File: src/rtl/float_uart_tx.sv
// float_uart_tx: buffers 32-bit float results from the filter output and sends
// each one as four UART 8N1 bytes, most significant byte first.
// A word is captured on the rising edge of wordValid only, so a level held high
// for many cycles produces a single capture.
module float_uart_tx #(
    parameter int CLKS_PER_BIT = 868,  // clock cycles per UART bit, >= 2
    parameter int FIFO_AW      = 2     // FIFO depth = 2**FIFO_AW words
) (
    input  logic               clk,
    input  logic               rst,
    input  logic [31:0]        inWord,
    input  logic               wordValid,
    output logic               txSerial,
    output logic               busy,
    output logic               overflow,
    output logic [FIFO_AW:0]   fifoCount
);

    localparam int DEPTH = 2 ** FIFO_AW;
    localparam int TW    = $clog2(CLKS_PER_BIT);

    localparam logic [TW-1:0]    TMR_LAST   = TW'(CLKS_PER_BIT - 1);
    localparam logic [FIFO_AW:0] COUNT_FULL = (FIFO_AW + 1)'(DEPTH);

    typedef enum logic [1:0] {
        S_IDLE,
        S_START,
        S_DATA,
        S_STOP
    } state_e;

    // Rising-edge detection of the data-ready level
    logic wv_prev_q;
    logic push;

    // FIFO
    logic [31:0]        mem [DEPTH];
    logic [FIFO_AW-1:0] wr_ptr_q, rd_ptr_q;
    logic [FIFO_AW:0]   count_q, count_d;
    logic               ovf_q;
    logic               full;
    logic               push_ok;
    logic               drop;
    logic               pop;

    // Serialiser
    state_e         state_q, state_d;
    logic [TW-1:0]  tmr_q, tmr_d;
    logic [2:0]     bit_idx_q, bit_idx_d;
    logic [1:0]     byte_idx_q, byte_idx_d;
    logic [31:0]    word_q, word_d;
    logic           tx_q, tx_d;
    logic [7:0]     cur_byte;
    logic           bit_end;

    // Byte n of the word, counted from the most significant end
    function automatic logic [7:0] byte_sel(input logic [31:0] w, input logic [1:0] idx);
        case (idx)
            2'd0:    return w[31:24];
            2'd1:    return w[23:16];
            2'd2:    return w[15:8];
            default: return w[7:0];
        endcase
    endfunction

    assign push     = wordValid & ~wv_prev_q;
    assign full     = (count_q == COUNT_FULL);
    // A push into a full FIFO still fits when the same cycle pops a word out
    assign push_ok  = push & (~full | pop);
    assign drop     = push & full & ~pop;
    assign cur_byte = byte_sel(word_q, byte_idx_q);
    assign bit_end  = (tmr_q == TMR_LAST);

    // Remember the previous wordValid level for edge detection
    // NOTE: non-blocking (<=) for every registered state so all flops update together at the edge.
    always_ff @(posedge clk or posedge rst) begin
        if (rst) wv_prev_q <= 1'b0;
        else     wv_prev_q <= wordValid;
    end

    // FIFO storage write port
    // NOTE: storage is deliberately not reset; pointers and count alone define which entries are valid.
    always_ff @(posedge clk) begin
        if (push_ok) mem[wr_ptr_q] <= inWord;
    end

    // Next FIFO occupancy from the push/pop pair
    // NOTE: every variable written here gets a default first, so no path leaves it unassigned and no latch is inferred.
    always_comb begin
        count_d = count_q;
        case ({push_ok, pop})
            2'b10:   count_d = count_q + 1'b1;
            2'b01:   count_d = count_q - 1'b1;
            default: count_d = count_q;
        endcase
    end

    // FIFO pointers, occupancy and sticky overflow flag
    always_ff @(posedge clk or posedge rst) begin
        if (rst) begin
            wr_ptr_q <= '0;
            rd_ptr_q <= '0;
            count_q  <= '0;
            ovf_q    <= 1'b0;
        end else begin
            if (push_ok) wr_ptr_q <= wr_ptr_q + 1'b1;
            if (pop)     rd_ptr_q <= rd_ptr_q + 1'b1;
            count_q <= count_d;
            if (drop)    ovf_q <= 1'b1;
        end
    end

    // Serialiser next state: frame sequencing, bit timing and next line level
    always_comb begin
        state_d    = state_q;
        tmr_d      = tmr_q;
        bit_idx_d  = bit_idx_q;
        byte_idx_d = byte_idx_q;
        word_d     = word_q;
        tx_d       = tx_q;
        pop        = 1'b0;

        if (state_q != S_IDLE) begin
            tmr_d = bit_end ? '0 : tmr_q + TW'(1);
        end

        case (state_q)
            S_IDLE: begin
                tx_d  = 1'b1;
                tmr_d = '0;
                if (count_q != '0) begin
                    pop        = 1'b1;
                    word_d     = mem[rd_ptr_q];
                    byte_idx_d = 2'd0;
                    state_d    = S_START;
                    tx_d       = 1'b0;
                end
            end

            S_START: begin
                if (bit_end) begin
                    state_d   = S_DATA;
                    bit_idx_d = 3'd0;
                    tx_d      = cur_byte[0];
                end
            end

            S_DATA: begin
                if (bit_end) begin
                    if (bit_idx_q == 3'd7) begin
                        state_d = S_STOP;
                        tx_d    = 1'b1;
                    end else begin
                        bit_idx_d = bit_idx_q + 3'd1;
                        tx_d      = cur_byte[bit_idx_q + 3'd1];
                    end
                end
            end

            S_STOP: begin
                if (bit_end) begin
                    if (byte_idx_q != 2'd3) begin
                        byte_idx_d = byte_idx_q + 2'd1;
                        state_d    = S_START;
                        tx_d       = 1'b0;
                    end else if (count_q != '0) begin
                        // Back-to-back words: reload straight into a start bit
                        pop        = 1'b1;
                        word_d     = mem[rd_ptr_q];
                        byte_idx_d = 2'd0;
                        state_d    = S_START;
                        tx_d       = 1'b0;
                    end else begin
                        state_d = S_IDLE;
                        tx_d    = 1'b1;
                    end
                end
            end

            default: begin
                state_d = S_IDLE;
                tx_d    = 1'b1;
            end
        endcase
    end

    // Serialiser registers; the line is driven straight from tx_q so it never glitches
    always_ff @(posedge clk or posedge rst) begin
        if (rst) begin
            state_q    <= S_IDLE;
            tmr_q      <= '0;
            bit_idx_q  <= '0;
            byte_idx_q <= '0;
            word_q     <= '0;
            tx_q       <= 1'b1;
        end else begin
            state_q    <= state_d;
            tmr_q      <= tmr_d;
            bit_idx_q  <= bit_idx_d;
            byte_idx_q <= byte_idx_d;
            word_q     <= word_d;
            tx_q       <= tx_d;
        end
    end

    assign txSerial  = tx_q;
    assign busy      = (state_q != S_IDLE) | (count_q != '0);
    assign overflow  = ovf_q;
    assign fifoCount = count_q;

endmodule

File: config.mk
export PLATFORM = asap7
export DESIGN_NAME = float_uart_tx
export DESIGN_NICKNAME = d
export VERILOG_FILES = /design/src/rtl/float_uart_tx.sv
export SDC_FILE = /design/constraint.sdc
export NUM_CORES = 1
export LEC_CHECK = 0
export ABC_AREA = 1
export BUFFER_PORTS_ARGS = -buffer_cell BUFx4_ASAP7_75t_R
export CORE_MARGIN = 0.75
export CORE_UTILIZATION = 50
export CORNER = TC
export DETAILED_ROUTE_END_ITERATION = 8
export HOLD_SLACK_MARGIN = 2.0
export PLACE_DENSITY = 0.76
export SLEW_MARGIN = 10
export SYNTH_ARGS = -nofsm -noshare
export SYNTH_HDL_FRONTEND = slang
export SYNTH_SLANG_ARGS = --single-unit
File: constraint.sdc
# times in ps, capacitances in fF
create_clock -name clk -period 380 [get_ports clk]
set_clock_uncertainty 20 [all_clocks]
set_input_delay 0 -clock clk [delete_from_list [all_inputs] [get_ports clk]]
set_output_delay 0 -clock clk [all_outputs]
set_load 1 [all_outputs]
# ---- Word-level counts from Yosys, hierarchy flattened
# Memory sizes are Yosys's and may differ from the RTL's.
# Cells that the tools add are included.
dict set report totals {
  ff_bits 59
  ram_bits 128
  inputBits 35
  out_inout_bits 6
  word_cells 100
  n_memories 1
}
dict set report op_classes {
  addsub 7
  order_cmp 1
  n_eq_ne 18
  mux 40
  bitwise 9
  reduce_logical 13
}
# memory words width rd rd_ports_with_merged_regs wr line_no
set mem_list {}
lappend mem_list {mem 4 32 1 0 1 37} ;# logic [31:0] mem [DEPTH];
# cell count
set ops {}
lappend ops {{2-to-1 mux 32 bit} 3}
lappend ops {{one-hot mux 32 bit (2 select lines)} 1}
lappend ops {{2-to-1 mux 10 bit} 3}
lappend ops {{one-hot mux 8 bit (3 select lines)} 1}
lappend ops {{2-to-1 mux 2 bit} 8}
lappend ops {{!= test 2 bit, second input constant} 8}
lappend ops {{2-to-1 mux 1 bit} 14}
lappend ops {{one-hot mux 3 bit (2 select lines)} 2}
lappend ops {{adder 10 x 1 -> 10 bit, second input constant} 1}
lappend ops {{== test 10 bit, second input constant} 1}
lappend ops {{nonzero test 2 bit} 5}
lappend ops {{2-to-1 mux 3 bit} 3}
lappend ops {{== test 2 bit, second input constant} 4}
lappend ops {{one-hot mux 2 bit (4 select lines)} 1}
lappend ops {{adder 2 x 1 -> 2 bit, second input constant} 3}
lappend ops {{adder 3 x 1 -> 3 bit, second input constant} 2}
lappend ops {{== test 2 x 1 -> 1 bit, second input constant} 3}
lappend ops {{== test 3 bit, second input constant} 2}
lappend ops {{AND reduction 3 bit} 2}
lappend ops {{AND reduction 5 bit} 1}
lappend ops {{AND 1 bit} 4}
lappend ops {{zero test 2 bit} 2}
lappend ops {{less-than comparator 3 x 4 -> 1 bit, second input constant} 1}
lappend ops {{one-hot mux 1 bit (4 select lines)} 1}
lappend ops {{other kinds (9)} 12}

# ---- Longest topological paths before layout
# Gate-level depths: netlist of the first run.
dict set report depth {
  ltp_word 9
  mapped_depth 11
  depth_no_buf 10
}

# ---- Worst setup path after synthesis of the first run
# Ideal clock, no wire load.
dict set report synth_path {
  path_kind {reg-to-reg}
  start {register byte_idx_q[0]}
  end {memory mem[1][10]}
  setup_ps 21.3
  arrival_time_ps 324.8
  required_time_ps 338.7
  path_slack_ps 13.8
  stages_incl_launch_ff 12
  path_buffers 1
  period_less_slack_ps 366.2
  cell_sequence {DFFASRHQNx1 -> NOR2x2 -> INVx5 -> AND2x2 -> NOR2x2 -> NAND2x2 -> AOI21x1 -> NAND2x2 -> NOR2x2 -> BUFx12f -> NAND2x1 -> OAI21x1}
}
dict set report synth_between {
  elab_chain_cells 8
}
# element line_no
set synth_rtl {}
lappend synth_rtl {{from (decl)} 50} ;# logic [1:0] byte_idx_q, byte_idx_d;
lappend synth_rtl {{from (signal assigned)} 200} ;# byte_idx_q <= byte_idx_d;
lappend synth_rtl {{!= test 2 bit} 162} ;# if (byte_idx_q != 2'd3) begin
lappend synth_rtl {{2-to-1 mux 1 bit} 162}
lappend synth_rtl {{2-to-1 mux 1 bit} 161} ;# if (bit_end) begin
lappend synth_rtl {{one-hot mux 1 bit (2 select lines)} 127} ;# case (state_q)
lappend synth_rtl {{OR 1 bit} 69} ;# assign push_ok = push & (~full | pop);
lappend synth_rtl {{AND 1 bit} 69}
lappend synth_rtl {{2-to-1 mux 1 bit} 84} ;# if (push_ok) mem[wr_ptr_q] <= inWord;
lappend synth_rtl {{2-to-1 mux 1 bit (implied by the code)} 84}
lappend synth_rtl {{to (decl)} 37}
# Every way passes these cells.

# ---- Worst setup path after layout of the first run
dict set report layout_path {
  start {register tmr_q[0]}
  end {register word_q[29]}
}
dict set report layout_between {
  elab_chain_cells 3
}
# element line_no
set layout_rtl {}
lappend layout_rtl {{from (decl)} 48} ;# logic [TW-1:0] tmr_q, tmr_d;
lappend layout_rtl {{from (signal assigned)} 198} ;# tmr_q <= tmr_d;
lappend layout_rtl {{== test 10 bit} 72} ;# assign bit_end = (tmr_q == TMR_LAST);
lappend layout_rtl {{!= test 2 bit (no line)} n/a}
lappend layout_rtl {{AND reduction 3 bit (no line)} n/a}
lappend layout_rtl {{to (signal assigned)} 201} ;# word_q <= word_d;
lappend layout_rtl {{to (decl)} 51} ;# logic [31:0] word_q, word_d;
# Every way passes these cells.
# A chain may end at the register's enable or synchronous reset.

==> flow_summary.toml, run 1 <==
[pwr]
p_sw_share_pct = 36.1
p_leak_nw = 126
combPwrFrac_pct = 37.8
clkPwrFrac_pct = 17.3
power_frac_seq_pct = 44.9
internal-power_mw = 1.84
powerDensity_mw_per_mm2 = 18200
worst_ir_drop_vdd_v = 0.00684
p_switching_mw = 1.04

[die]
fp.dieW_microns = 17.7
die_area_sq_um = 314
ios = 41
die_y_microns = 17.7
start_util_pct = 50.9
placementRows = 59
fp.coreArea_sq_um = 258

[worst_setup_path]
crit_path_end_kind = "flip-flop"
regToRegStartpoint = "tmr_q[0]$_DFF_PP0_"
r2r_cells = 9
worstPathArrival_ps = 414
start_kind = "flip-flop"
worstSetupPathType = "flip-flop to flip-flop"
crit_path_start = "tmr_q[0]$_DFF_PP0_"
required_ps = 424
critPathMaxFanout = 44

[clocking]
ctsLongestPathBuffers = 2
numCtsBuffers = 17
clk_latency_ps = 87
cts_tree = "built"
htreeDepth = 4
clk_pin_slew_ps = 18
clock_sinks = 187
cts-root-buf = "BUFx4"

[routing]
wl_per_cell_microns = 1.78
vias_per_cell = 6.68
vias = 8850
route.detailed.drc = 0
drt-total-wl_mm = 2.36
dr.pass1.iters = 4
drtAntennaViolNets = 0
drt_iter0_markers = 139

[timing]
slew_headroom_pct = 46.7
slew_violations = 0
fin_crit_ps = 370
hold_ws_ps = 7.04
tightest_slew_ps = 170
setup_violations = 0
final_hold_viol_count = 0
finalCritPeriodShare_pct = 97.3
max_freq_mhz = 2700

[logic_synthesis]
synth_area_leaders = "DFFHQNx1 (28%), DFFASRHQNx1 (17%), NAND2x1 (14%), OAI21x1 (12%), AO21x1 (4.3%)"
async_reset_ff_share_pct = 31.6
ys_types = 38
synth-seq-cells = 187
syn_avg_cell_area_sq_um = 0.143
synth-simple-area-share_pct = 22.6
synthAdderAreaFrac_pct = 0
synth-xor-area-share_pct = 0.855
yosysTopAreaCellShare_pct = 28.4
synth_comb_area_leader = "compound AO/OA/AOI/OAI gates"
yosys.area.top_type = "DFFHQNx1"
ys.flop_type = "DFFHQNx1"
synth_area_sq_um = 131
ys_seq_area_share_pct = 45.4
yosysWarnings = 1
synth_compound_area_share_pct = 24.9
synth_cells = 918

[layout]
fillCellCount = 1285
final_cell_count_no_fill = 1324
n_antenna_cell = 0
seqCellArea_sq_um = 59.7
stdcell_area_sq_um = 159
multiInputGateArea_sq_um = 63.5
drive_above_1_share_pct = 28.9
final_nets = 1228
syn2layout_area_growth_pct = 20.9

[placement]
gp_congestion = 0.552
hpwl_mm = 1.55
place_area_sq_um = 139
dpl.cell_count = 1110
portBuffers = 40

[flow_run]
max_cap_violations = 0

[min_path]
hp-class = "input port to async pin"

[run_status]
outcome = "finished, final reports clean"

[grt]
grt_pass1_wl_mm = 3.94
grt-ovfl-total = 0
track_usage_pct = 9.47
grt_start_max_net_pins = 66
grt_pass1_vias = 8320
==> registers in the layout (all words and copies together), names as in the netlist <==
register	count
bit_idx_q	3
byte_idx_q	2
fifoCount	3
mem	128
overflow	1
rd_ptr_q	2
state_q	2
tmr_q	10
txSerial	1
word_q	32
wr_ptr_q	2
wv_prev_q	1
==> Yosys cell counts (all sizes together) (2+ instances only) <==
| library cell | count |
|---|---|
| NOR2 | 67 |
| AOI22 | 5 |
| OAI22 | 3 |
| XOR2 | 7 |
| NOR3 | 2 |
| OR3 | 2 |
| AND4 | 2 |
| DFFASRHQN | 59 |
| AOI21 | 39 |
| NAND3 | 3 |
| AO22 | 4 |
| INV | 51 |
| OA21 | 6 |
| AO21 | 65 |
| AO32 | 18 |
| OAI21 | 134 |
| AO221 | 12 |
| AND3 | 13 |
| OA22 | 4 |
| BUF | 54 |
| DFFHQN | 128 |
| AND2 | 29 |
| NAND2 | 206 |
==> metrics by stage <==
stage / util [%] / worst slack [ps] / TNS (ps) / total power [mW]
2_1_floorplan: - / 13.8 / 0 / 2.23
3_3_place_gp: 54.0 / 29.0 / 0 / 2.35
3_5_place_dp: 54.0 / 22.2 / 0 / 2.37
4_1_cts: 61.3 / 8.53 / 0 / 2.88
5_1_grt: 61.5 / -0.115 / -0.163 / 2.98
6_report: 61.5 / 10.2 / 0 / 2.89
==> logic make-up after synthesis <==
family | Yosys count
flip-flops | 187
AO/OA/AOI/OAI | 291
buffers and inverters | 105
other | 1
AND/OR/NAND/NOR | 327
XOR/XNOR | 7
==> power by group through the flow <==
stage                     clock (mW)  combinational (mW)  sequential, mW
final                          0.500                1.09            1.30
after global placement             0                1.04            1.31
after global routing           0.518                1.15            1.31
after floorplan                    0               0.944            1.28
after CTS                      0.503                1.08            1.30
after detailed placement           0                1.05            1.32
==> final timing paths <==
| kind | end | slack, ps |
|---|---|---|
| worst min register to register | mem[1][23]$_DFFE_PP_ | 30 |
| max in group asynchronous | rd_ptr_q[1]$_DFFE_PP0P_ | 219 |
| worst min-delay path | txSerial$_DFFE_PP1P_ | 7 |
| worst max register to register | word_q[29]$_DFFE_PP0P_ | 10 |
| min in group clk | mem[2][19]$_DFFE_PP_ | 14 |
| worst max-delay path | word_q[29]$_DFFE_PP0P_ | 10 |
==> per-layer routing <==
metal	global-route usage (%)	routed length [microns]	vias up	part of all wire (%)
M7	0	0	-	0
M6	0	0	0	0
M5	1.92	33	0	1.4
M4	2.00	156	49	6.6
M3	20.4	1260	358	53
M2	21.7	916	4896	39
M1	-	-	3547	-
==> critical path: stages (launching register included) <==
cell and delay, ps:
DFFASRHQNx1 74, NOR2x2 24, BUFx6f 23, NAND2x1 16
NOR2x1 17, AOI21x1 33, NOR3x1 37, BUFx6f 38
NOR2x1 22, AO21x1 20
==> layout make-up <==
| type | instances | area share, % |
|---|---|---|
| tie | 59 | 1.62 |
| clock inverter | 8 | 0.771 |
| clock buffer | 24 | 3.04 |
| tap | 118 | 2.17 |
| timing repair buffer | 252 | 13.3 |
| inverter | 51 | 1.51 |
| sequential | 187 | 37.6 |
| multi-input combinational | 625 | 40.0 |
==> cells in the final DEF (no fill, tap or decap), types with 4 or more instances in the layout <==
master       count
BUFx10          20
BUFx4           41
AND3x1          13
BUFx2          178
DFFASRHQNx1     59
AND2x2          28
BUFx3           20
INVx3            4
NOR2x1          60
TIEHIx1         59
XOR2x2           7
AOI21x1         39
BUFx6f          12
NOR2x2           7
AO221x1         12
INVx1           45
AO32x1          18
AO21x1          65
AO22x1           4
NAND2x1        203
OAI21x1        134
OA22x2           4
AOI22x1          5
DFFHQNx1       128
OA21x2           6
==> repair_timing <==
action	4_1_cts	5_1_grt
endpoints found under the hold margin	170	1
setup endpoints to repair	0	19
gates resized for setup	0	1
hold buffers	175	1
setup buffers	0	6
(Power assumes the default switching activity.)
==> run 2, diff against run 1 <==
--- a/config.mk
+++ b/config.mk
@@ -7,13 +7,13 @@
 export LEC_CHECK = 0
 export ABC_AREA = 1
 export BUFFER_PORTS_ARGS = -buffer_cell BUFx4_ASAP7_75t_R
+export CORE_ASPECT_RATIO = 0.6
 export CORE_MARGIN = 0.75
 export CORE_UTILIZATION = 50
 export CORNER = TC
 export DETAILED_ROUTE_END_ITERATION = 8
 export HOLD_SLACK_MARGIN = 2.0
 export PLACE_DENSITY = 0.76
-export SLEW_MARGIN = 10
 export SYNTH_ARGS = -nofsm -noshare
 export SYNTH_HDL_FRONTEND = slang
 export SYNTH_SLANG_ARGS = --single-unit
==> flow_summary.toml, run 2 (synthesis gave the netlist of run 1 again) <==
[worst_setup_path]
worstPathArrival_ps = 424
required_ps = 438
start_kind = "flip-flop"
critPathMaxFanout = 30
crit_path_end_kind = "flip-flop"
worstSetupPathType = "flip-flop to flip-flop"
r2r_slack_ps = 14

[pwr]
p_switching_mw = 1.05
power_frac_seq_pct = 43.6
total_power_mw = 2.96
worst_ir_drop_vdd_v = 0.00623
clkPwrFrac_pct = 18.3
internal-power_mw = 1.91
p_leak_nw = 127
powerDensity_mw_per_mm2 = 18700
p_sw_share_pct = 35.6
combPwrFrac_pct = 38.1

[grt]
grt_start_max_net_pins = 66
grt-ovfl-total = 0
grt_pass1_wl_mm = 3.93
track_usage_pct = 9.82
grt_pass1_vias = 7920

[layout]
top_register = "mem"
drive_above_1_share_pct = 29.1
final_common_cell = "NAND2x1"
final_nets = 1230
syn2layout_area_growth_pct = 20.7
n_antenna_cell = 0
layout_common_cells = "NAND2x1 (203), BUFx2 (178), OAI21x1 (134), DFFHQNx1 (128), AO21x1 (65)"
largest_reg_flops = 128
fillCellCount = 1297
top_regs = "mem: 128 flops, word_q: 32 flops, tmr_q: 10 flops"

[clocking]
htreeDepth = 4
clock_sinks = 187
cts_tree = "built"
ctsLongestPathBuffers = 2
cts-root-buf = "BUFx4"
clk_latency_ps = 88
clk_pin_slew_ps = 17
numCtsBuffers = 17

[routing]
route.detailed.drc = 0
vias_per_cell = 6.90
drt-total-wl_mm = 2.42
vias = 8972
drt_iter0_markers = 147
wl_per_cell_microns = 1.86
drtAntennaViolNets = 0
dr.pass1.iters = 4

[run_status]
outcome = "finished, final reports clean"

[die]
start_util_pct = 50.6
ios = 41
fp.dieW_microns = 22.4
fp.coreArea_sq_um = 260
placementRows = 46
die_area_sq_um = 315
die_y_microns = 14.1

[timing]
tightest_slew_ps = 137
slew_headroom_pct = 57.1
fin_crit_ps = 366
max_freq_mhz = 2730
slew_violations = 0
final_hold_viol_count = 0
setup_tns_ps = 0
finalCritPeriodShare_pct = 96.2
rsz0062_at_grt = "no"
setup_violations = 0

[flow_run]
max_cap_violations = 0

[placement]
portBuffers = 40
hpwl_mm = 1.67
gp_congestion = 0.569

[min_path]
hp-class = "input port to async pin"
run 2: cell types whose count changed in the layout (fill, tap and decap cells not counted), sizes merged:
cell,change
INV,-1
BUF,+5
CKINVDC,-2
run 2: area by class of cell:
| cell class | count | area, sq um | share of cell area, % |
|---|---|---|---|
| tap | 92 | 2.68 | 1.69 |
| timing repair buffer | 254 | 21.3 | 13.5 |
| clock buffer | 27 | 5.80 | 3.66 |
| multi-input combinational | 625 | 63.6 | 40.1 |
| inverter | 51 | 2.39 | 1.51 |
| clock inverter | 5 | 0.394 | 0.248 |
| sequential | 187 | 59.7 | 37.7 |
| tie | 59 | 2.58 | 1.63 |
run 2: timing repair:
item                                   in CTS  in global routing
setup buffers                               0                  6
setup endpoints to repair                   0                  8
gates resized for setup                     0                  3
endpoints found under the hold margin     191                  0
hold buffers                              177                  0
run 2: through the flow:
| stage | hold slack, ps | util, % | cells | setup WS [ps] | area [sq um] |
|---|---|---|---|---|---|
| 3_5_place_dp | -6.62 | 53.4 | 1085 | 23.8 | 139 |
| 4_1_cts | 9.00 | 60.8 | 1294 | 9.62 | 158 |
| 3_3_place_gp | -6.74 | 53.4 | 1085 | 29.3 | 139 |
| 6_report | 10.1 | 61.1 | 1300 | 14.3 | 159 |
| 2_1_floorplan | -30.4 | - | 976 | 13.8 | 134 |
| 5_1_grt | 7.57 | 61.1 | 1300 | 0.274 | 159 |
run 2: worst paths after layout:
| path | from | to | cells after the start |
|---|---|---|---|
| max | byte_idx_q[0]$_DFFE_PP0P_ | mem[2][3]$_DFFE_PP_ | 11 |
| min | rst | word_q[5]$_DFFE_PP0P_ | 8 |
| max reg2reg | byte_idx_q[0]$_DFFE_PP0P_ | mem[2][3]$_DFFE_PP_ | 11 |
| min reg2reg | mem[1][4]$_DFFE_PP_ | mem[1][4]$_DFFE_PP_ | 1 |
| max in group asynchronous | rst | txSerial$_DFFE_PP1P_ | 8 |
| min in group clk | inWord[6] | mem[0][6]$_DFFE_PP_ | 8 |
run 2: power groups by stage:
stage / registers, mW / logic [mW] / clock network, mW
finish: 1.29 / 1.13 / 0.541
global route: 1.31 / 1.19 / 0.564
CTS: 1.29 / 1.11 / 0.546
detailed placement: 1.31 / 1.08 / 0
global placement: 1.31 / 1.06 / 0
floorplan: 1.28 / 0.944 / 0
run 2: worst max-delay path, stage by stage, from the launching register on:
cell and delay, ps:
DFFASRHQNx1 69, NOR2x2 22, INVx5 16, AND2x4 25
NOR2x2 15, NAND2x2 17, AOI21x1 24, NAND2x2 28
NOR2x2 19, BUFx6f 32, NAND2x1 31, OAI21x1 15
run 2: per-layer routing:
metal	wire [microns]	up-vias	track usage, %	share of wire [%]
M5	45	0	2.69	1.9
M7	0	-	0	0
M2	1110	4948	26.4	46
M3	1080	416	17.1	44
M1	-	3551	-	-
M4	197	57	2.09	8.1
M6	0	0	0	0
==> run 3, diff against run 2 <==
--- a/config.mk
+++ b/config.mk
@@ -13,7 +13,8 @@
 export CORNER = TC
 export DETAILED_ROUTE_END_ITERATION = 8
 export HOLD_SLACK_MARGIN = 2.0
-export PLACE_DENSITY = 0.76
+export PLACE_DENSITY = 0.74
+export SLEW_MARGIN = 15
 export SYNTH_ARGS = -nofsm -noshare
 export SYNTH_HDL_FRONTEND = slang
 export SYNTH_SLANG_ARGS = --single-unit
==> constraint.sdc (replaced) <==
# times in ps, capacitances in fF
create_clock -name clk -period 450 [get_ports clk]
set_clock_uncertainty 20 [all_clocks]
set_input_delay 0 -clock clk [delete_from_list [all_inputs] [get_ports clk]]
set_output_delay 0 -clock clk [all_outputs]
set_load 1 [all_outputs]
==> flow_summary.toml, run 3 (synthesis gave the netlist of run 1 again) <==
[timing]
finalCritPeriodShare_pct = 97.0
fin_crit_ps = 437
final_hold_viol_count = 0
slew_violations = 0
tightest_slew_ps = 163
rsz0062_at_grt = "no"
setup_violations = 0
slew_headroom_pct = 49.2
setup_tns_ps = 0
max_freq_mhz = 2290

[pwr]
powerDensity_mw_per_mm2 = 15700
p_sw_share_pct = 35.6
clkPwrFrac_pct = 18.5
combPwrFrac_pct = 37.9
power_frac_seq_pct = 43.6
p_leak_nw = 129
internal-power_mw = 1.63
worst_ir_drop_vdd_v = 0.00546
p_switching_uw = 897

[clocking]
clk_pin_slew_ps = 18
clock_sinks = 187
clk_latency_ps = 88
cts_resized = 0
htreeDepth = 4
cts-root-buf = "BUFx4"
numCtsBuffers = 17
ctsLongestPathBuffers = 2
cts_tree = "built"

[min_path]
hp-start = "inWord[30]"
hp-class = "input port to flip-flop"

[worst_setup_path]
critPathMaxFanout = 48
start_kind = "flip-flop"
crit_path_end_kind = "flip-flop"
crit_path_start = "state_q[0]$_DFFE_PP0P_"
required_ps = 512
regToRegStartpoint = "state_q[0]$_DFFE_PP0P_"
worstSetupPathType = "flip-flop to flip-flop"
worstPathArrival_ps = 499

[layout]
fin_util_pct = 62.1
n_antenna_cell = 0
syn2layout_area_growth_pct = 22.7
largest_reg_flops = 128
top_regs = "mem: 128 flops, word_q: 32 flops, tmr_q: 10 flops"
top_register = "mem"
final_common_cell = "BUFx2"
layout_common_cells = "BUFx2 (240), NAND2x1 (203), OAI21x1 (134), DFFHQNx1 (128), AO21x1 (65)"
drive_above_1_share_pct = 31.4
fillCellCount = 1299
final_nets = 1272

[die]
start_util_pct = 50.6
placementRows = 46
fp.dieW_microns = 22.4
ios = 41
fp.coreArea_sq_um = 260
die_area_sq_um = 315
die_y_microns = 14.1

[routing]
m3WireLength_mm = 1.13
route.detailed.drc = 0
dr_wl_m4_microns = 158
vias = 8990
drt-total-wl_mm = 2.43
drt_iter0_markers = 170
dr.pass1.iters = 4
wl_per_cell_microns = 1.81
vias_per_cell = 6.70
wl_m2_mm = 1.10
drtAntennaViolNets = 0

[placement]
gp_congestion = 0.555
hpwl_mm = 1.55
portBuffers = 40

[grt]
grt_pass1_vias = 8317
grt-ovfl-total = 0
grt_start_max_net_pins = 66
track_usage_pct = 9.76
grt_pass1_wl_mm = 3.95

[flow_run]
max_cap_violations = 0

[run_status]
outcome = "finished, final reports clean"
[run 3: cell count changes in the layout (fill, tap and decap cells not counted), sizes merged]
cell     before  now
BUF         281  320
INV          56   57
CKINVDC       0    2
[run 3: metrics by stage]
stage / area [sq um] / power, mW / hold WS (ps) / worst slack [ps] / instances
after floorplan: 134 / 1.88 / -30.4 / 83.8 / 976
after global placement: 137 / 1.98 / -6.92 / 57.8 / 1070
after detailed placement: 137 / 1.99 / -6.91 / 51.3 / 1070
after CTS: 160 / 2.52 / -69.6 / 22.4 / 1325
after global routing: 161 / 2.61 / 7.58 / 1.57 / 1342
final: 161 / 2.52 / 13.5 / 13.3 / 1342
[run 3: layout make-up]
| cell class | count | area [sq um] | share of cell area (%) |
|---|---|---|---|
| Multi-Input combinational cell | 625 | 63.5 | 39.4 |
| Clock buffer | 24 | 5.60 | 3.47 |
| Timing Repair Buffer | 296 | 23.6 | 14.6 |
| Inverter | 51 | 2.39 | 1.48 |
| Tap cell | 92 | 2.68 | 1.66 |
| Clock inverter | 8 | 1.12 | 0.697 |
| Tie cell | 59 | 2.58 | 1.60 |
| Sequential cell | 187 | 59.7 | 37.0 |
[run 3: path summary, 6_finish.rpt]
check	to	slack, ps	cells past startpoint
min in group asynchronous	txSerial$_DFFE_PP1P_	26	9
max in group asynchronous	rd_ptr_q[0]$_DFFE_PP0P_	303	9
hold reg to reg	mem[1][23]$_DFFE_PP_	31	1
setup reg to reg	mem[3][4]$_DFFE_PP_	13	12
setup / recovery	mem[3][4]$_DFFE_PP_	13	12
hold / removal	mem[1][30]$_DFFE_PP_	14	8
[run 3: what timing repair did]
item,4_1_cts,5_1_grt
hold buffers,223,16
setup buffers,0,1
setup endpoints to repair,0,6
hold endpoints to repair,171,45
[run 3: metal layers]
metal	up-vias	track usage [%]	share of wire (%)
M4	47	2.23	6.5
M3	347	18.2	46
M6	0	0	0
M5	0	2.37	1.7
M1	3635	-	-
M2	4961	24.9	45
M7	-	0	0
[run 3: worst max-delay path: stages (launching register included)]
cell and delay, ps:
DFFASRHQNx1 84, AND2x4 37, INVx3 14, OAI21x1 32, NAND2x2 22, AOI21x1 28
NAND2x2 31, NOR2x2 16, BUFx10 37, NAND2x1 25, BUFx2 24, OAI21x1 10
BUFx2 23
[run 3: power by group through the flow]
stage | Clock [mW] | Sequential (mW) | Combinational (mW)
after detailed placement | 0 | 1.12 | 0.874
after CTS | 0.469 | 1.10 | 0.952
after global routing | 0.485 | 1.12 | 1.01
final | 0.466 | 1.10 | 0.957
after floorplan | 0 | 1.08 | 0.797
after global placement | 0 | 1.12 | 0.863
